Note: the PDK is modified. The flow below ran on IHP SG13G2 with a modified .lib file, in which the cells' delays, pin capacitances and power were randomly rescaled. The results are therefore not those of the original IHP SG13G2. The other PDK files (.lef, .gds, wire RC) are unchanged.

===== src/rtl/mem_arbiter_if.sv =====
// mem_arbiter_if: fetch, data and memory-side signals of the two-port memory arbiter
interface mem_arbiter_if;
  logic        if_req;
  logic [31:0] if_addr;
  logic        if_ack;
  logic [31:0] if_rdata;
  logic        dm_req;
  logic        dm_we;
  logic [31:0] dm_addr;
  logic [31:0] dm_wdata;
  logic        dm_ack;
  logic [31:0] dm_rdata;
  logic        mem_en;
  logic        mem_we;
  logic [31:0] mem_addr;
  logic [31:0] mem_wdata;
  logic [31:0] mem_rdata;
  logic        sel;
  logic        busy;
  modport slave (
    input  if_req, if_addr, dm_req, dm_we, dm_addr, dm_wdata, mem_rdata,
    output if_ack, if_rdata, dm_ack, dm_rdata, mem_en, mem_we, mem_addr, mem_wdata, sel, busy
  );
  modport master (
    output if_req, if_addr, dm_req, dm_we, dm_addr, dm_wdata, mem_rdata,
    input  if_ack, if_rdata, dm_ack, dm_rdata, mem_en, mem_we, mem_addr, mem_wdata, sel, busy
  );
endinterface


===== src/rtl/mem_arbiter.sv =====
// mem_arbiter: round-robin arbiter sharing one fixed-latency memory between fetch and data ports
module mem_arbiter #(
  parameter int MEM_LAT = 2
) (
  input logic         clk,
  input logic         rst,
  mem_arbiter_if.slave bus
);
  typedef enum logic [1:0] {IDLE, ACCESS, RESP} state_t;
  state_t     state;
  logic [3:0] cnt;
  logic       last_grant;
  logic       we;
  logic       gnt;
  // last_grant 0 means fetch went last, so contention favours data
  always_comb gnt = (bus.if_req && bus.dm_req) ? ~last_grant : bus.dm_req;
  always_ff @(posedge clk) begin
    if (rst) begin
      state         <= IDLE;
      cnt           <= '0;
      last_grant    <= 1'b0;
      we            <= 1'b0;
      bus.if_ack    <= 1'b0;
      bus.dm_ack    <= 1'b0;
      bus.if_rdata  <= '0;
      bus.dm_rdata  <= '0;
      bus.mem_en    <= 1'b0;
      bus.mem_we    <= 1'b0;
      bus.mem_addr  <= '0;
      bus.mem_wdata <= '0;
      bus.sel       <= 1'b0;
      bus.busy      <= 1'b0;
    end else begin
      bus.mem_en <= 1'b0;
      bus.mem_we <= 1'b0;
      bus.if_ack <= 1'b0;
      bus.dm_ack <= 1'b0;
      case (state)
        IDLE: if (bus.if_req || bus.dm_req) begin
          state         <= ACCESS;
          cnt           <= 4'(MEM_LAT);
          bus.sel       <= gnt;
          bus.busy      <= 1'b1;
          bus.mem_en    <= 1'b1;
          bus.mem_we    <= gnt & bus.dm_we;
          we            <= gnt & bus.dm_we;
          bus.mem_addr  <= gnt ? bus.dm_addr : bus.if_addr;
          bus.mem_wdata <= gnt ? bus.dm_wdata : '0;
        end
        ACCESS: begin
          cnt <= cnt - 4'd1;
          if (cnt == 4'd1) begin
            state <= RESP;
            if (bus.sel) begin
              bus.dm_ack <= 1'b1;
              if (!we) bus.dm_rdata <= bus.mem_rdata;
            end else begin
              bus.if_ack   <= 1'b1;
              bus.if_rdata <= bus.mem_rdata;
            end
          end
        end
        RESP: begin
          state      <= IDLE;
          bus.busy   <= 1'b0;
          bus.sel    <= 1'b0;
          last_grant <= bus.sel;
        end
        default: state <= IDLE;
      endcase
    end
  end
endmodule


===== src/flat_wrapper.sv =====
// flat-port wrapper written by rule: the top's interface ports become plain ports
module mem_arbiter_flat 
#(
  parameter int MEM_LAT = 2
)
  (clk, rst, bus_if_req, bus_if_addr, bus_dm_req, bus_dm_we, bus_dm_addr, bus_dm_wdata, bus_mem_rdata, bus_if_ack, bus_if_rdata, bus_dm_ack, bus_dm_rdata, bus_mem_en, bus_mem_we, bus_mem_addr, bus_mem_wdata, bus_sel, bus_busy);
  mem_arbiter_if bus_i ();
  input logic clk;
  input logic rst;
  input wire logic [$bits(bus_i.if_req)-1:0] bus_if_req;
  input wire logic [$bits(bus_i.if_addr)-1:0] bus_if_addr;
  input wire logic [$bits(bus_i.dm_req)-1:0] bus_dm_req;
  input wire logic [$bits(bus_i.dm_we)-1:0] bus_dm_we;
  input wire logic [$bits(bus_i.dm_addr)-1:0] bus_dm_addr;
  input wire logic [$bits(bus_i.dm_wdata)-1:0] bus_dm_wdata;
  input wire logic [$bits(bus_i.mem_rdata)-1:0] bus_mem_rdata;
  output wire logic [$bits(bus_i.if_ack)-1:0] bus_if_ack;
  output wire logic [$bits(bus_i.if_rdata)-1:0] bus_if_rdata;
  output wire logic [$bits(bus_i.dm_ack)-1:0] bus_dm_ack;
  output wire logic [$bits(bus_i.dm_rdata)-1:0] bus_dm_rdata;
  output wire logic [$bits(bus_i.mem_en)-1:0] bus_mem_en;
  output wire logic [$bits(bus_i.mem_we)-1:0] bus_mem_we;
  output wire logic [$bits(bus_i.mem_addr)-1:0] bus_mem_addr;
  output wire logic [$bits(bus_i.mem_wdata)-1:0] bus_mem_wdata;
  output wire logic [$bits(bus_i.sel)-1:0] bus_sel;
  output wire logic [$bits(bus_i.busy)-1:0] bus_busy;
  assign bus_i.if_req = bus_if_req;
  assign bus_i.if_addr = bus_if_addr;
  assign bus_i.dm_req = bus_dm_req;
  assign bus_i.dm_we = bus_dm_we;
  assign bus_i.dm_addr = bus_dm_addr;
  assign bus_i.dm_wdata = bus_dm_wdata;
  assign bus_i.mem_rdata = bus_mem_rdata;
  assign bus_if_ack = bus_i.if_ack;
  assign bus_if_rdata = bus_i.if_rdata;
  assign bus_dm_ack = bus_i.dm_ack;
  assign bus_dm_rdata = bus_i.dm_rdata;
  assign bus_mem_en = bus_i.mem_en;
  assign bus_mem_we = bus_i.mem_we;
  assign bus_mem_addr = bus_i.mem_addr;
  assign bus_mem_wdata = bus_i.mem_wdata;
  assign bus_sel = bus_i.sel;
  assign bus_busy = bus_i.busy;
  mem_arbiter #(.MEM_LAT(MEM_LAT)) u_core (.clk(clk), .rst(rst), .bus(bus_i));
endmodule

===== config.mk =====
export PLATFORM = ihp-sg13g2
export DESIGN_NAME = mem_arbiter_flat
export DESIGN_NICKNAME = d
export VERILOG_FILES = /design/src/rtl/mem_arbiter_if.sv /design/src/rtl/mem_arbiter.sv /design/src/flat_wrapper.sv
export SDC_FILE = /design/constraint.sdc
export NUM_CORES = 1
export LEC_CHECK = 0
export BUFFER_PORTS_ARGS = -buffer_cell sg13g2_buf_2
export CAP_MARGIN = 25
export CORE_MARGIN = 22
export CORE_UTILIZATION = 35
export DETAILED_ROUTE_END_ITERATION = 16
export LIB_FILES = /design/modified/sg13g2_stdcell_typ_1p20V_25C.lib
export PLACE_DENSITY = 0.73
export SYNTH_ARGS = -nofsm -noshare
export SYNTH_HDL_FRONTEND = slang
export SYNTH_SLANG_ARGS = --single-unit

===== constraint.sdc =====
create_clock -name clk -period 1.2 [get_ports clk]
set_clock_uncertainty 0.2 [all_clocks]
set_input_delay 0.24 -clock clk [delete_from_list [all_inputs] [get_ports clk]]
set_output_delay 0.24 -clock clk [all_outputs]
set_load 0.01 [all_outputs]

===== ihp-sg13g2_excerpts/config.mk =====
# From ihp-sg13g2/config.mk (excerpt)
# The design's config.mk overrides what is set with ?=.
export DONT_USE_CELLS += \
sg13g2_lgcp_1 \
sg13g2_sighold \
sg13g2_slgcp_1 \
sg13g2_dfrbp_2
export CORE_MARGIN ?= 17.5
export PLACE_DENSITY ?= 0.65
export MIN_ROUTING_LAYER    ?= Metal2
export MAX_ROUTING_LAYER    ?= Metal5

===== ihp-sg13g2_excerpts/tech.lef =====
# From ihp-sg13g2/lef/sg13g2_tech.lef (excerpt)
LAYER Metal1
  TYPE ROUTING ;
  DIRECTION HORIZONTAL ;
  PITCH 0.42 ;
  WIDTH 0.16 ;
END Metal1
LAYER Metal2
  TYPE ROUTING ;
  DIRECTION VERTICAL ;
  PITCH 0.48 ;
  WIDTH 0.20 ;
END Metal2
LAYER Metal3
  TYPE ROUTING ;
  DIRECTION HORIZONTAL ;
  PITCH 0.42 ;
  WIDTH 0.20 ;
END Metal3
LAYER Metal4
  TYPE ROUTING ;
  DIRECTION VERTICAL ;
  PITCH 0.48 ;
  WIDTH 0.20 ;
END Metal4
LAYER Metal5
  TYPE ROUTING ;
  DIRECTION HORIZONTAL ;
  PITCH 0.42 ;
  WIDTH 0.20 ;
END Metal5
# From ihp-sg13g2/lef/sg13g2_stdcell.lef (excerpt)
SITE CoreSite
  CLASS CORE ;
  SIZE 0.48 BY 3.78 ;
END CoreSite

===== ihp-sg13g2_excerpts/setRC.tcl =====
# From ihp-sg13g2/setRC.tcl (excerpt)
# kohm/um and pF/um, for estimates until the routed wires are extracted.
set_layer_rc -layer Metal2 -resistance 2.53519E-03 -capacitance 1.69121E-04
set_layer_rc -layer Metal3 -resistance 1.54329E-03 -capacitance 1.82832E-04
set_layer_rc -layer Metal4 -resistance 6.31424E-04 -capacitance 1.66454E-04
set_layer_rc -layer Metal5 -resistance 6.84051E-04 -capacitance 8.57431E-05
set_wire_rc -signal -resistance 2.07259E-03 -capacitance 1.73072E-04
set_wire_rc -clock -resistance 2.48603E-03 -capacitance 1.44812E-04

===== ihp-sg13g2_excerpts/modified/cells.lib =====
/* Modified .lib (not the original IHP SG13G2 values) */
/* Excerpt of the modified library that the flow read. It holds, for a selection of cell families,
   the type with the most instances after synthesis of run 1. Some cells of the worst setup path
   after layout of run 1 are included. Some of that path's arcs have their delay table, with only
   the index points near the path's slews and loads. Further tables are examples, with their first
   few index points only. Other cells, attributes and tables are omitted. */
/* /design/modified/sg13g2_stdcell_typ_1p20V_25C.lib (modified) */
library (sg13g2_stdcell_typ_1p20V_25C) {
  delay_model : table_lookup;
  capacitive_load_unit (1,pf);
  leakage_power_unit : "1pW";
  time_unit : "1ns";
  voltage_unit : "1V";
  nom_voltage : 1.2;
  power_lut_template (POWER_7x7ds1) {
    variable_1 : input_transition_time;
    variable_2 : total_output_net_capacitance;
  }
  lu_table_template (TIMING_DELAY_7x7ds1) {
    variable_1 : input_net_transition;
    variable_2 : total_output_net_capacitance;
  }
  power_lut_template (passive_POWER_7x1ds1) {
    variable_1 : input_transition_time;
  }
  cell (sg13g2_a21oi_2) {
    area : 14.5152;
    cell_leakage_power : 304.498;
    pin (Y) {
      direction : "output";
      function : "!((A1*A2)+B1)";
      timing () {
        related_pin : "A2";
        timing_sense : negative_unate;
        timing_type : combinational;
        cell_rise (TIMING_DELAY_7x7ds1) {
          index_1 ("0.0186, 0.0966, 0.174");
          index_2 ("0.001, 0.0468, 0.078");
          values ( \
            "0.0474257, 0.172722, 0.256729", \
            "0.0730502, 0.203536, 0.287661", \
            "0.0879176, 0.229423, 0.314408" \
          );
        }
      }
      internal_power () {
        related_pin : "B1";
        rise_power (POWER_7x7ds1) {
          index_1 ("0.0186, 0.0966");
          index_2 ("0.001, 0.0468, 0.078");
          values ( \
            "0.00258903, 0.00318465, 0.0031361", \
            "0.00258103, 0.00292702, 0.00289617" \
          );
        }
      }
    }
    pin (A1) {
      direction : "input";
      capacitance : 0.00517361;
    }
    pin (A2) {
      direction : "input";
      capacitance : 0.00541145;
    }
    pin (B1) {
      direction : "input";
      capacitance : 0.0050197;
    }
  }
  cell (sg13g2_and2_1) {
    area : 9.072;
    cell_leakage_power : 218.8;
    pin (X) {
      direction : "output";
      function : "(A*B)";
      timing () {
        related_pin : "A";
        timing_sense : positive_unate;
        timing_type : combinational;
        cell_rise (TIMING_DELAY_7x7ds1) {
          index_1 ("0.0186, 0.0966, 0.174");
          index_2 ("0.001, 0.0234, 0.039");
          values ( \
            "0.0563529, 0.11482, 0.151967", \
            "0.0837141, 0.143008, 0.180091", \
            "0.101669, 0.161666, 0.198941" \
          );
        }
      }
    }
    pin (A) {
      direction : "input";
      capacitance : 0.00236458;
    }
    pin (B) {
      direction : "input";
      capacitance : 0.00235859;
    }
  }
  cell (sg13g2_buf_1) {
    area : 7.2576;
    cell_leakage_power : 241.594;
    pin (X) {
      direction : "output";
      function : "A";
      timing () {
        related_pin : "A";
        timing_sense : positive_unate;
        timing_type : combinational;
        cell_rise (TIMING_DELAY_7x7ds1) {
          index_1 ("0.0186, 0.0966");
          index_2 ("0.001, 0.0234");
          values ( \
            "0.0437368, 0.101477", \
            "0.0730174, 0.131321" \
          );
        }
      }
    }
    pin (A) {
      direction : "input";
      capacitance : 0.00242183;
    }
  }
  cell (sg13g2_buf_4) {
    area : 14.5152;
    pin (X) {
      direction : "output";
      function : "A";
      timing () {
        related_pin : "A";
        timing_sense : positive_unate;
        timing_type : combinational;
        cell_fall (TIMING_DELAY_7x7ds1) {
          index_1 ("0.0186, 0.0966");
          index_2 ("0.001, 0.0936");
          values ( \
            "0.0549512, 0.111448", \
            "0.0878637, 0.145248" \
          );
        }
      }
    }
    pin (A) {
      direction : "input";
      capacitance : 0.0039613;
    }
  }
  cell (sg13g2_buf_8) {
    area : 23.5872;
    pin (X) {
      direction : "output";
      function : "A";
      timing () {
        related_pin : "A";
        timing_sense : positive_unate;
        timing_type : combinational;
        cell_rise (TIMING_DELAY_7x7ds1) {
          index_1 ("0.0186, 0.0966, 0.174");
          index_2 ("0.001, 0.1872");
          values ( \
            "0.049166, 0.113266", \
            "0.0824371, 0.147572", \
            "0.104083, 0.170945" \
          );
        }
      }
    }
    pin (A) {
      direction : "input";
      capacitance : 0.00916538;
    }
  }
  cell (sg13g2_dfrbpq_1) {
    area : 48.9888;
    cell_leakage_power : 975.086;
    pin (Q) {
      direction : "output";
      function : "IQ";
      timing () {
        related_pin : "CLK";
        timing_sense : non_unate;
        timing_type : rising_edge;
        cell_fall (TIMING_DELAY_7x7ds1) {
          index_1 ("0.0186, 0.0966, 0.174");
          index_2 ("0.001, 0.0234, 0.039");
          values ( \
            "0.0971996, 0.131744, 0.153551", \
            "0.120893, 0.155517, 0.17741", \
            "0.136822, 0.171427, 0.193296" \
          );
        }
      }
    }
    pin (CLK) {
      direction : "input";
      capacitance : 0.00232653;
      internal_power () {
        rise_power (passive_POWER_7x1ds1) {
          index_1 ("0.0186, 0.0966, 0.174");
          values ( \
            "0.00607574, 0.00586328, 0.00587779" \
          );
        }
      }
    }
    pin (D) {
      direction : "input";
      capacitance : 0.00119248;
    }
    pin (RESET_B) {
      direction : "input";
      capacitance : 0.00427279;
    }
    ff (IQ,IQN) {
      clear : "RESET_B'";
      clocked_on : "CLK";
      next_state : "D";
    }
  }
  cell (sg13g2_inv_1) {
    area : 5.4432;
    cell_leakage_power : 125.376;
    pin (Y) {
      direction : "output";
      function : "!(A)";
      timing () {
        related_pin : "A";
        timing_sense : negative_unate;
        timing_type : combinational;
        cell_rise (TIMING_DELAY_7x7ds1) {
          index_1 ("0.0186, 0.0966, 0.174");
          index_2 ("0.001, 0.0234, 0.039");
          values ( \
            "0.0211816, 0.0874438, 0.131981", \
            "0.0410284, 0.1312, 0.177512", \
            "0.0509431, 0.165861, 0.217574" \
          );
        }
      }
    }
    pin (A) {
      direction : "input";
      capacitance : 0.00212191;
    }
  }
  cell (sg13g2_nand2_1) {
    area : 7.2576;
    cell_leakage_power : 112.119;
    pin (Y) {
      direction : "output";
      function : "!(A*B)";
      internal_power () {
        related_pin : "B";
        rise_power (POWER_7x7ds1) {
          index_1 ("0.0186, 0.0966, 0.174");
          index_2 ("0.001, 0.0234, 0.039");
          values ( \
            "0.00151534, 0.00162995, 0.00161078", \
            "0.00139683, 0.0015242, 0.00152824", \
            "0.00148721, 0.0014763, 0.00150512" \
          );
        }
      }
    }
    pin (A) {
      direction : "input";
      capacitance : 0.00323224;
    }
    pin (B) {
      direction : "input";
      capacitance : 0.00333549;
    }
  }
  cell (sg13g2_nand2_2) {
    area : 10.8864;
    pin (Y) {
      direction : "output";
      function : "!(A*B)";
      timing () {
        related_pin : "B";
        timing_sense : negative_unate;
        timing_type : combinational;
        cell_fall (TIMING_DELAY_7x7ds1) {
          index_1 ("0.0186, 0.0966");
          index_2 ("0.001, 0.0468, 0.078");
          values ( \
            "0.0399124, 0.15849, 0.237616", \
            "0.068253, 0.202482, 0.28246" \
          );
        }
      }
    }
    pin (A) {
      direction : "input";
      capacitance : 0.00626261;
    }
    pin (B) {
      direction : "input";
      capacitance : 0.00639871;
    }
  }
  cell (sg13g2_nor2_1) {
    area : 7.2576;
    cell_leakage_power : 150.092;
    pin (Y) {
      direction : "output";
      function : "!(A+B)";
    }
    pin (A) {
      direction : "input";
      capacitance : 0.00319271;
    }
    pin (B) {
      direction : "input";
      capacitance : 0.00306501;
    }
  }
  cell (sg13g2_nor4_2) {
    area : 21.7728;
    pin (Y) {
      direction : "output";
      function : "!(A+B+C+D)";
      timing () {
        related_pin : "C";
        timing_sense : negative_unate;
        timing_type : combinational;
        cell_rise (TIMING_DELAY_7x7ds1) {
          index_1 ("0.0186, 0.0966, 0.174");
          index_2 ("0.001, 0.0468");
          values ( \
            "0.0997237, 0.399492", \
            "0.12553, 0.427966", \
            "0.142877, 0.45444" \
          );
        }
      }
    }
    pin (A) {
      direction : "input";
      capacitance : 0.00604682;
    }
    pin (B) {
      direction : "input";
      capacitance : 0.00600302;
    }
    pin (C) {
      direction : "input";
      capacitance : 0.00595566;
    }
    pin (D) {
      direction : "input";
      capacitance : 0.00581067;
    }
  }
  cell (sg13g2_o21ai_1) {
    area : 9.072;
    cell_leakage_power : 217.821;
    pin (Y) {
      direction : "output";
      function : "!((A1+A2)*B1)";
      timing () {
        related_pin : "A1";
        timing_sense : negative_unate;
        timing_type : combinational;
        cell_rise (TIMING_DELAY_7x7ds1) {
          index_1 ("0.0186, 0.0966, 0.174");
          index_2 ("0.001, 0.0234, 0.039");
          values ( \
            "0.0795414, 0.266116, 0.393871", \
            "0.113464, 0.304678, 0.43277", \
            "0.135522, 0.33768, 0.466241" \
          );
        }
      }
    }
    pin (A1) {
      direction : "input";
      capacitance : 0.00340527;
    }
    pin (A2) {
      direction : "input";
      capacitance : 0.00337401;
    }
    pin (B1) {
      direction : "input";
      capacitance : 0.00324173;
    }
  }
  cell (sg13g2_or4_1) {
    area : 14.5152;
    cell_leakage_power : 171.27;
    pin (X) {
      direction : "output";
      function : "(A+B+C+D)";
      timing () {
        related_pin : "A";
        timing_sense : positive_unate;
        timing_type : combinational;
        cell_rise (TIMING_DELAY_7x7ds1) {
          index_1 ("0.0186, 0.0966");
          index_2 ("0.001, 0.0234, 0.039");
          values ( \
            "0.0493115, 0.100149, 0.132404", \
            "0.0807599, 0.131486, 0.163752" \
          );
        }
      }
    }
    pin (A) {
      direction : "input";
      capacitance : 0.00266549;
    }
    pin (B) {
      direction : "input";
      capacitance : 0.00257206;
    }
    pin (C) {
      direction : "input";
      capacitance : 0.00253832;
    }
    pin (D) {
      direction : "input";
      capacitance : 0.00245376;
    }
  }
  cell (sg13g2_tiehi) {
    area : 7.2576;
    cell_leakage_power : 112.068;
    pin (L_HI) {
      direction : "output";
      function : "1";
    }
  }
}

Results with the modified .lib:
## The excerpt's cells in the synthesized netlist of run 1

Instances and area:

| cell type | number | area of all instances (µm²) |
|---|---|---|
| dfrbpq_1 | 142 | 6956.4 |
| nand2_1 | 89 | 645.9 |
| o21ai_1 | 67 | 607.8 |
| a21oi_2 | 54 | 783.8 |
| nand2_2 | 44 | 479.0 |
| nor2_1 | 42 | 304.8 |
| buf_1 | 41 | 297.6 |
| buf_8 | 7 | 165.1 |
| inv_1 | 3 | 16.3 |
| nor4_2 | 2 | 43.5 |
| or4_1 | 2 | 29.0 |
| and2_1 | 2 | 18.1 |
| tiehi | 1 | 7.3 |
| other types (15) | 144 | 1508.4 |
| all cells | 640 | 11863.2 |

## Slew, load and delay along the final worst setup path of run 1

Loads are pin plus wire capacitance. Wire resistance can move a delay away from a plain table lookup.

- Kind: flip-flop to flip-flop
- Launch clock arrival: 0.3191 ns

Arcs:

| cell type | arc | edge in and out | wire delay to the input (ns) | slew at the input (ns) | fanout | load capacitance (pF) | arc delay (ns) | arrival at the output (ns) |
|---|---|---|---|---|---|---|---|---|
| dfrbpq_1 | CLK->Q | rise->fall | 0.0000 | 0.0212 | 5 | 0.0216 | 0.1296 | 0.4487 |
| nand2b_1 | A_N->Y | fall->fall | 0.0002 | 0.0466 | 1 | 0.0046 | 0.1069 | 0.5558 |
| buf_4 | A->X | fall->fall | 0.0000 | 0.0527 | 5 | 0.0238 | 0.0833 | 0.6391 |
| nor4_2 | C->Y | fall->rise | 0.0002 | 0.0289 | 1 | 0.0101 | 0.1630 | 0.8023 |
| buf_8 | A->X | rise->rise | 0.0001 | 0.1639 | 8 | 0.0472 | 0.1172 | 0.9196 |
| buf_1 | A->X | rise->rise | 0.0010 | 0.0364 | 1 | 0.0100 | 0.0735 | 0.9941 |
| buf_8 | A->X | rise->rise | 0.0000 | 0.0434 | 6 | 0.0535 | 0.0773 | 1.0715 |
| nand2_2 | B->Y | rise->fall | 0.0014 | 0.0347 | 1 | 0.0060 | 0.0591 | 1.1319 |
| a21oi_2 | A2->Y | fall->rise | 0.0000 | 0.0396 | 1 | 0.0056 | 0.0669 | 1.1988 |

- Arrival: 1.1989 ns
- Required time: 1.2395 ns
- Setup slack: 0.0406 ns

Results with the modified .lib:
==> impl_metrics.toml, run 1 <==
[synthesis]
ys_types = 28
synth-seq-area-share = 0.586
synth_ff_type = "dfrbpq_1"
synth_top_area_cell = "dfrbpq_1"
synth_top_cell_area_share = 0.586
synth-xor-area-share = 0
synth_area_mm2 = 0.0119
netlist_instances = 640
synth_compound_area_frac = 0.220
synthSimpleGateAreaFrac = 0.145
ys_seq_elements = 142
muxShareOfSynthArea = 0
synth_commonest_cells = "dfrbpq_1, nand2_1, o21ai_1"
yosysMostFrequentCell = "dfrbpq_1"
avgSynthCellArea_um2 = 18.5
ys_warn_count = 1
netlist_top_cells_area = "dfrbpq_1, a21oi_2, nand2_1"
synth_comb_area_leader = "compound AO/OA/AOI/OAI gates"

[clock_tree]
clock_latency_ns = 0.32
numCtsBuffers = 49
cts_tree = "done"
htreeDepth = 5
clock_path_buffers = 3
cts-root-buf = "buf_8"
clkTransAtPathRegs_ns = 0.02
cts_sinks = 142

[route]
routed_wl_um = 37600
num_vias = 6815
antenna_left = 0
drtIter0Drc = 454
drc = 0
avgViaCountPerCell = 5.28
dr.pass1.iters = 4
wl_per_cell_um = 29.1

[run_status]
violations = "max-fanout violations"
status = "complete, but fails checks"

[power_and_ir_drop]
cellLeakagePower_nw = 2020
p_switching_mw = 2.46
power_frac_seq = 0.379
internal-power_mw = 7.52
powerDensity_mw_per_mm2 = 502
clkPwrFrac = 0.498
netSwitchingFraction = 0.247
ir_drop_uv = 12000
p_comb_frac = 0.123
power_mw = 9.98

[sta]
post-route-period-util = 0.966
setup_viol = 0
slew_headroom = 0.910
finalCriticalPeriod_ns = 1.16
finalMaxSlewViolations = 0
fmax_ghz = 0.863
worst_slew_pin_slew_ns = 0.226
rsz0062_at_grt = "yes"
hold_violations = 0
drv_fanout = 1
worst_slack_ns = 0.0406

[critical_path]
crit_family = "buffers and inverters"
r2r-end = "u_core.bus.dm_rdata[3]$_SDFFE_PP0P_"
reg2reg_depth = 8
crit_path_frequent_cell = "buf_8"
worst_setup_path_start_kind = "register"
reg2reg_setup_slack_ns = 0.04
worst_path_max_delay_cell = "nor4_2"
crit_arrival_ns = 1.20
cp.required_ns = 1.24
critPathCaptureType = "register"
slowest_delay_ns = 0.16
crit_type = "reg -> reg"
crit_buf_inv = 4
crit_chain = "nand2b_1 > buf_4 > nor4_2 > buf_8 > buf_1 > buf_8 > nand2_2 > a21oi_2"
cp_max_fo = 8
r2r_start = "u_core.state[1]$_SDFFE_PP0P_"

[floorplanning]
io_pins = 267
die_w_um = 228
coreArea_mm2 = 0.0334
dieArea_mm2 = 0.0520
rows = 48
die_h_um = 228
nWellTaps = 0
start_util = 0.356

[hold_path]
min-delay-start = "u_core.we$_SDFFE_PP0P_"
whs_endpoint = "u_core.we$_SDFFE_PP0P_"
hold_path.class = "reg -> reg"
hold_depth = 2

[placed_design]
dp_worst_setup_slack_ns = -0.0369
place.detailed.hpwl_um = 25600
numPortBuffers = 266
finalWeightedCongestion = 0.619

[finish]
nNetsFinal = 1411
final_core_util = 0.596
area_growth_pct = 67.6
drive_gt1_frac = 0.384
num_antenna_cells = 0

[global_route]
track_usage = 0.0950
grt_max_degree = 17
antenna_found_initial = 0
grt_pass1_vias = 7274
grt-ovfl-total = 0
grt_pass1_wl_um = 55100

[flow_run]
maxCapViolations = 0
timing repair:
action,4_1_cts,5_1_grt
resized for setup,0,31
endpoints found under the setup margin,2,62
hold buffers,129,0
endpoints found under the hold margin,134,0
pin swaps,2,16
setup buffers,1,6
metal layers:
layer,vias up,GRT usage,wire (um)
Metal5,-,0,0
Metal4,0,0.00903,1890
Metal3,236,0.152,16900
Metal2,3107,0.229,18800
Metal1,3472,-,-
cells by family after synthesis:
group                  count (synthesis)
and+or+nand+nor                      200
buffers and inverters                 61
other                                  1
AOI/OAI and AO/OA                    236
DFF                                  142
worst register-to-register path, stage by stage, from the launching register on:
cell and delay [ns]:
dfrbpq_1 0.13, nand2b_1 0.11, buf_4 0.08, nor4_2 0.16
buf_8 0.12, buf_1 0.07, buf_8 0.08, nand2_2 0.06
a21oi_2 0.07
cell usage in the layout (no fill, tap or decap), types with 47 or more instances in the layout:
cell type      synthesis  layout
a21oi_1               50      47
buf_1                 41      63
tiehi                  1     142
dfrbpq_1             142     141
nand2_1               89      78
dlygate4sd3_1          0     129
buf_8                  7      52
a21oi_2               54      57
o21ai_1               67      67
nand2_2               44      55
buf_2                 10     290
power groups by stage:
stage / sequential (mW) / combinational (mW) / clock [mW]
2_1_floorplan: 3.82 / 0.373 / 0
3_3_place_gp: 3.79 / 0.928 / 0
3_5_place_dp: 3.80 / 0.937 / 0
4_1_cts: 3.78 / 1.16 / 5.01
5_1_grt: 3.80 / 1.34 / 5.27
6_report: 3.78 / 1.23 / 4.97
layout make-up:
cell class              instances  area (um2)
fillers                      1629       13500
flip-flops and latches        142        6960
repair buffers                504        5880
multi-input cells             436        4390
clock buffers                  63        1610
tie cells                     142        1030
inverters                       3        18.1
how the worst max path moves through the flow:
stage	depth (start not counted)	startpoint	slack (ns)	endpoint
floorplan	5	u_core.cnt[3]$_SDFFE_PP0P_	0.003	u_core.bus.dm_rdata[10]$_SDFFE_PP0P_
global route	8	u_core.state[1]$_SDFFE_PP0P_	-0.02	u_core.bus.dm_rdata[9]$_SDFFE_PP0P_
finish	8	u_core.state[1]$_SDFFE_PP0P_	0.04	u_core.bus.dm_rdata[3]$_SDFFE_PP0P_
CTS	7	u_core.state[1]$_SDFFE_PP0P_	0.005	u_core.bus.if_rdata[8]$_SDFFE_PP0P_
detailed placement	7	bus_if_req	-0.04	u_core.bus.mem_addr[27]$_SDFFE_PP0P_
global placement	7	bus_dm_req	-0.001	u_core.bus.mem_addr[30]$_SDFFE_PP0P_
per-stage QoR:
stage	setup TNS, ns	cells	hold slack, ns	cell area (um2)
2_1_floorplan	0	781	0.000766	12900
3_3_place_gp	-0.00124	1091	0.00459	15900
3_5_place_dp	-0.355	1091	0.00948	15900
4_1_cts	0	1284	0.00107	19700
5_1_grt	-0.115	1290	0.0255	19900
6_report	0	1290	0.0155	19900
sequential cells by signal (all words and copies together) (netlist names):
| register | flops |
|---|---|
| u_core.bus.mem_wdata | 32 |
| u_core.bus.mem_en | 1 |
| u_core.cnt | 4 |
| u_core.bus.dm_rdata | 32 |
| u_core.bus.dm_ack | 1 |
| u_core.state | 2 |
| u_core.bus.sel | 1 |
| u_core.last_grant | 1 |
| u_core.bus.mem_addr | 32 |
| u_core.bus.busy | 1 |
| u_core.bus.mem_we | 1 |
| u_core.bus.if_ack | 1 |
| u_core.bus.if_rdata | 32 |
| u_core.we | 1 |
Power figures use the tool's default switching activity.
==> run 2: changes to the inputs <==
- PLACE_DENSITY: 0.73 -> unset
Results with the modified .lib:
==> run 2 against run 1 <==
  * The run still ends with max-fanout violations unresolved
  * Power decreased by 0.48%
  * Clock power about the same
  * Sequential share of layout area up 0.11 points
  * Sequential power barely moved
  * Design area fell by 0.30%
  * Die area is the same
  * Worst hold slack lost 0.0039 ns
==> impl_metrics.toml, run 2 (synthesized netlist as in run 1, its figures left out) <==
[route]
drtIter0Drc = 321
wl_metal3_um = 16100
avgViaCountPerCell = 5.15
wl_metal2_um = 18400
dr_wl_metal4_um = 866
drc = 0
antenna_left = 0
routed_wl_um = 35400
num_vias = 6655
wl_per_cell_um = 27.4
dr.pass1.iters = 4

[global_route]
track_usage = 0.0909
use_metal3 = 0.150
grtUsagemetal2 = 0.220
busiest_layer = "Metal2"
grt_max_degree = 17
use_metal4 = 0.00196
grt_pass1_vias = 7200
antenna_found_initial = 0
grt_pass1_wl_um = 53200
grt-ovfl-total = 0

[sta]
hold_violations = 0
finalMaxSlewViolations = 0
finalCriticalPeriod_ns = 1.15
fin_hold_ws_ns = 0.0116
post-route-period-util = 0.956
drv_fanout = 1
worst_slew_pin_slew_ns = 0.296
rsz0062_at_grt = "no"
slew_headroom = 0.882
setup_viol = 0
fmax_ghz = 0.872
fin_setup_tns_ns = 0

[finish]
nNetsFinal = 1413
final_core_util = 0.594
num-fill-cells = 1656
num_antenna_cells = 0
drive_gt1_frac = 0.376
area_growth_pct = 67.1
layout_common_cells = "buf_2, tiehi, dfrbpq_1"
final_common_cell = "buf_2"

[critical_path]
worst_setup_path_start_kind = "primary input"
crit_type = "in -> reg"
cp.required_ns = 1.24
critPathCaptureType = "register"
crit_arrival_ns = 1.19
cp_max_fo = 8

[placed_design]
place.detailed.hpwl_um = 25100
finalWeightedCongestion = 0.613
numPortBuffers = 266

[hold_path]
hold_path.class = "reg -> reg"

[floorplanning]
start_util = 0.356
rows = 48
coreArea_mm2 = 0.0334
die_h_um = 228
io_pins = 267
die_w_um = 228
dieArea_mm2 = 0.0520
nWellTaps = 0

[power_and_ir_drop]
cellLeakagePower_nw = 2020
ir_drop_uv = 9320
power_mw = 9.93
powerDensity_mw_per_mm2 = 501

[run_status]
status = "complete, but fails checks"
violations = "max-fanout violations"

[clock_tree]
clock_latency_ns = 0.32
numCtsBuffers = 49
clkTransAtPathRegs_ns = 0.02
htreeDepth = 5
clock_path_buffers = 3
cts-root-buf = "buf_8"
cts_tree = "done"
cts_sinks = 142

[flow_run]
maxCapViolations = 0
-- run 2: critical path, cell delays in order --
cell	delay (ns)
dlygate4sd3_1	0.31
buf_2	0.13
buf_4	0.14
buf_8	0.08
buf_8	0.06
buf_1	0.18
a21oi_2	0.06
-- run 2: worst paths after layout --
path	start	to	slack, ns	cells past startpoint
worst max-delay path	rst	u_core.bus.dm_rdata[8]$_SDFFE_PP0P_	0.05	7
worst min-delay path	u_core.bus.if_rdata[26]$_SDFFE_PP0P_	u_core.bus.if_rdata[26]$_SDFFE_PP0P_	0.01	2
worst max register to register	u_core.state[1]$_SDFFE_PP0P_	u_core.bus.dm_rdata[31]$_SDFFE_PP0P_	0.08	7
worst min register to register	u_core.bus.if_rdata[26]$_SDFFE_PP0P_	u_core.bus.if_rdata[26]$_SDFFE_PP0P_	0.01	2
-- run 2: layout make-up --
class / count / area, um2 / share of cell area
inverters: 3 / 16.3 / 0.000824
repair buffers: 506 / 5850 / 0.295
flip-flops and latches: 142 / 6960 / 0.351
tie cells: 142 / 1030 / 0.0520
multi-input cells: 436 / 4370 / 0.220
clock buffers: 63 / 1610 / 0.0810
-- run 2: report_power, final --
| group | switching (mW) | internal, mW |
|---|---|---|
| clock network | 1.70 | 3.26 |
| registers | 0.0885 | 3.69 |
| logic | 0.636 | 0.556 |
| total | 2.42 | 7.50 |
-- run 2: what timing repair did --
action                                 CTS  global route
setup endpoints to repair                6            68
pin swaps                                0             3
setup buffers                            1             3
hold buffers                           130             0
endpoints found under the hold margin  132             0
gates resized for setup                  1            33
-- run 2: per-layer routing --
layer,up-vias,share of wire
Metal5,-,0.00051
Metal4,4,0.024
Metal3,156,0.46
Metal2,3025,0.52
Metal1,3470,-
-- run 2: per-stage QoR --
stage                     setup slack, ns  instance area (um2)  instances
after global placement            -0.0346                15900       1094
after global routing              0.00302                19800       1292
after CTS                          0.0202                19700       1289
after floorplan                   0.00344                12900        781
after detailed placement          -0.0583                15900       1095
final                              0.0526                19800       1292
==> run 3: changes to the inputs <==
- RECOVER_POWER: unset -> 25
Results with the modified .lib:
==> run 3 against run 2 <==
  * The run still ends with max-fanout violations unresolved
  * Sequential share of layout area rose by 0.21 points
  * Critical path depth did not move
  * Setup slack improved by 0.0065 ns
  * Clock-buffer cell count did not move
  * Core utilization fell by 0.35 points
  * Via count rose by 0.33%
  * Register-to-register slack barely moved
==> impl_metrics.toml, run 3 (synthesized netlist as in run 1, its figures left out) <==
[sta]
setup_viol = 0
fin_hold_ws_ns = 0.0118
post-route-period-util = 0.951
drv_fanout = 1
finalCriticalPeriod_ns = 1.14
worst_slack_ns = 0.0591
hold_violations = 0
worst_slew_pin_slew_ns = 0.297
finalMaxSlewViolations = 0
slew_headroom = 0.882
rsz0062_at_grt = "no"
fmax_ghz = 0.877

[power_and_ir_drop]
ir_drop_uv = 9370
cellLeakagePower_nw = 2010
powerDensity_mw_per_mm2 = 503

[global_route]
grt_max_degree = 17
grt_pass1_wl_um = 53200
grt-ovfl-total = 0
grt_pass1_vias = 7200
antenna_found_initial = 0
track_usage = 0.0909

[finish]
num-fill-cells = 1691
area_growth_pct = 66.1
final_cells = 1292
nNetsFinal = 1413
layout_common_cells = "buf_2, tiehi, dfrbpq_1"
num_antenna_cells = 0
multi_input_area_mm2 = 0.00437
drive_gt1_frac = 0.327
postLayoutCellArea_mm2 = 0.0197
final_common_cell = "buf_2"
final_core_util = 0.591
seqCellArea_mm2 = 0.00696

[hold_path]
hold_path.class = "reg -> reg"
hold_depth = 2

[flow_run]
maxCapViolations = 0

[placed_design]
place.detailed.hpwl_um = 25100
finalWeightedCongestion = 0.613
dp_worst_setup_slack_ns = -0.0583
numPortBuffers = 266
dp_cells = 1095
place_area_mm2 = 0.0159

[critical_path]
cp_max_fo = 8
worst_setup_path_start_kind = "primary input"
crit_path_frequent_cell = "buf_8"
endpoint = "u_core.bus.dm_rdata[8]$_SDFFE_PP0P_"
crit_type = "in -> reg"
reg2reg_setup_slack_ns = 0.07
r2r-end = "u_core.bus.dm_rdata[31]$_SDFFE_PP0P_"
r2r_start = "u_core.state[1]$_SDFFE_PP0P_"
crit_arrival_ns = 1.18
worst_path_max_delay_cell = "dlygate4sd3_1"
cp.required_ns = 1.24
crit_chain = "dlygate4sd3_1 > buf_2 > buf_4 > buf_8 > buf_8 > buf_1 > a21oi_2"
critPathCaptureType = "register"
crit_path_start = "rst"
reg2reg_depth = 7
slowest_delay_ns = 0.30

[clock_tree]
cts_tree = "done"
cts-root-buf = "buf_8"
cts_sinks = 142
numCtsBuffers = 49
htreeDepth = 5
clock_path_buffers = 3
clock_latency_ns = 0.32
clkTransAtPathRegs_ns = 0.02

[floorplanning]
nWellTaps = 0
dieArea_mm2 = 0.0520
start_util = 0.356
coreArea_mm2 = 0.0334
die_w_um = 228
die_h_um = 228
io_pins = 267
rows = 48

[route]
antenna_left = 0
wl_per_cell_um = 27.3
num_vias = 6677
avgViaCountPerCell = 5.17
drc = 0
drtIter0Drc = 295
dr.pass1.iters = 5
routed_wl_um = 35300

[run_status]
status = "complete, but fails checks"
violations = "max-fanout violations"
[run 3: cell count changes in the layout (fill, tap and decap cells not counted)]
cell / change
buf_2: -64
buf_1: +64
[run 3: what timing repair did]
action / CTS / global route
pin swaps: 0 / 3
hold endpoints to repair: 132 / 0
setup buffers: 1 / 3
hold buffers: 130 / 0
setup endpoints to repair: 6 / 68
gates resized for setup: 1 / 33
[run 3: area by class of cell]
cell class                 instances  share of cell area
sequential                       142               0.353
inverter                           3            0.000828
timing repair buffer             506               0.291
clock buffer                      63              0.0815
multi-input combinational        436               0.222
tie                              142              0.0523
[run 3: how the worst min path moves through the flow]
stage / slack [ns] / endpoint / startpoint
floorplan: 0.0008 / u_core.we$_SDFFE_PP0P_ / u_core.we$_SDFFE_PP0P_
global placement: 0.005 / u_core.bus.dm_rdata[31]$_SDFFE_PP0P_ / u_core.bus.dm_rdata[31]$_SDFFE_PP0P_
detailed placement: 0.009 / u_core.bus.if_rdata[31]$_SDFFE_PP0P_ / u_core.bus.if_rdata[31]$_SDFFE_PP0P_
CTS: 0.001 / u_core.bus.mem_we$_SDFF_PP0_ / bus_dm_req
global route: 0.02 / u_core.bus.mem_we$_SDFF_PP0_ / bus_dm_req
finish: 0.01 / u_core.bus.if_rdata[26]$_SDFFE_PP0P_ / u_core.bus.if_rdata[26]$_SDFFE_PP0P_
[run 3: worst max-delay path: cells and delay by family]
family | cells | cell delay, ns
AO/OA/AOI/OAI | 1 | 0.06
buffers and inverters | 6 | 0.89
[run 3: report_power, final]
part | switching (mW) | internal [mW]
logic | 0.636 | 0.536
registers | 0.0881 | 3.69
clock network | 1.70 | 3.26
[run 3: stage by stage]
stage,setup TNS (ns),power (mW)
6_report,0,9.91
5_1_grt,0,10.4
4_1_cts,0,9.95
3_5_place_dp,-0.723,4.72
3_3_place_gp,-0.173,4.71
2_1_floorplan,0,4.19
[run 3: layer usage]
| layer | up-vias | global-route usage | routed length, um |
|---|---|---|---|
| Metal5 | - | 0 | 0 |
| Metal4 | 0 | 0.00196 | 911 |
| Metal3 | 161 | 0.150 | 16300 |
| Metal2 | 3048 | 0.220 | 18100 |
| Metal1 | 3468 | - | - |
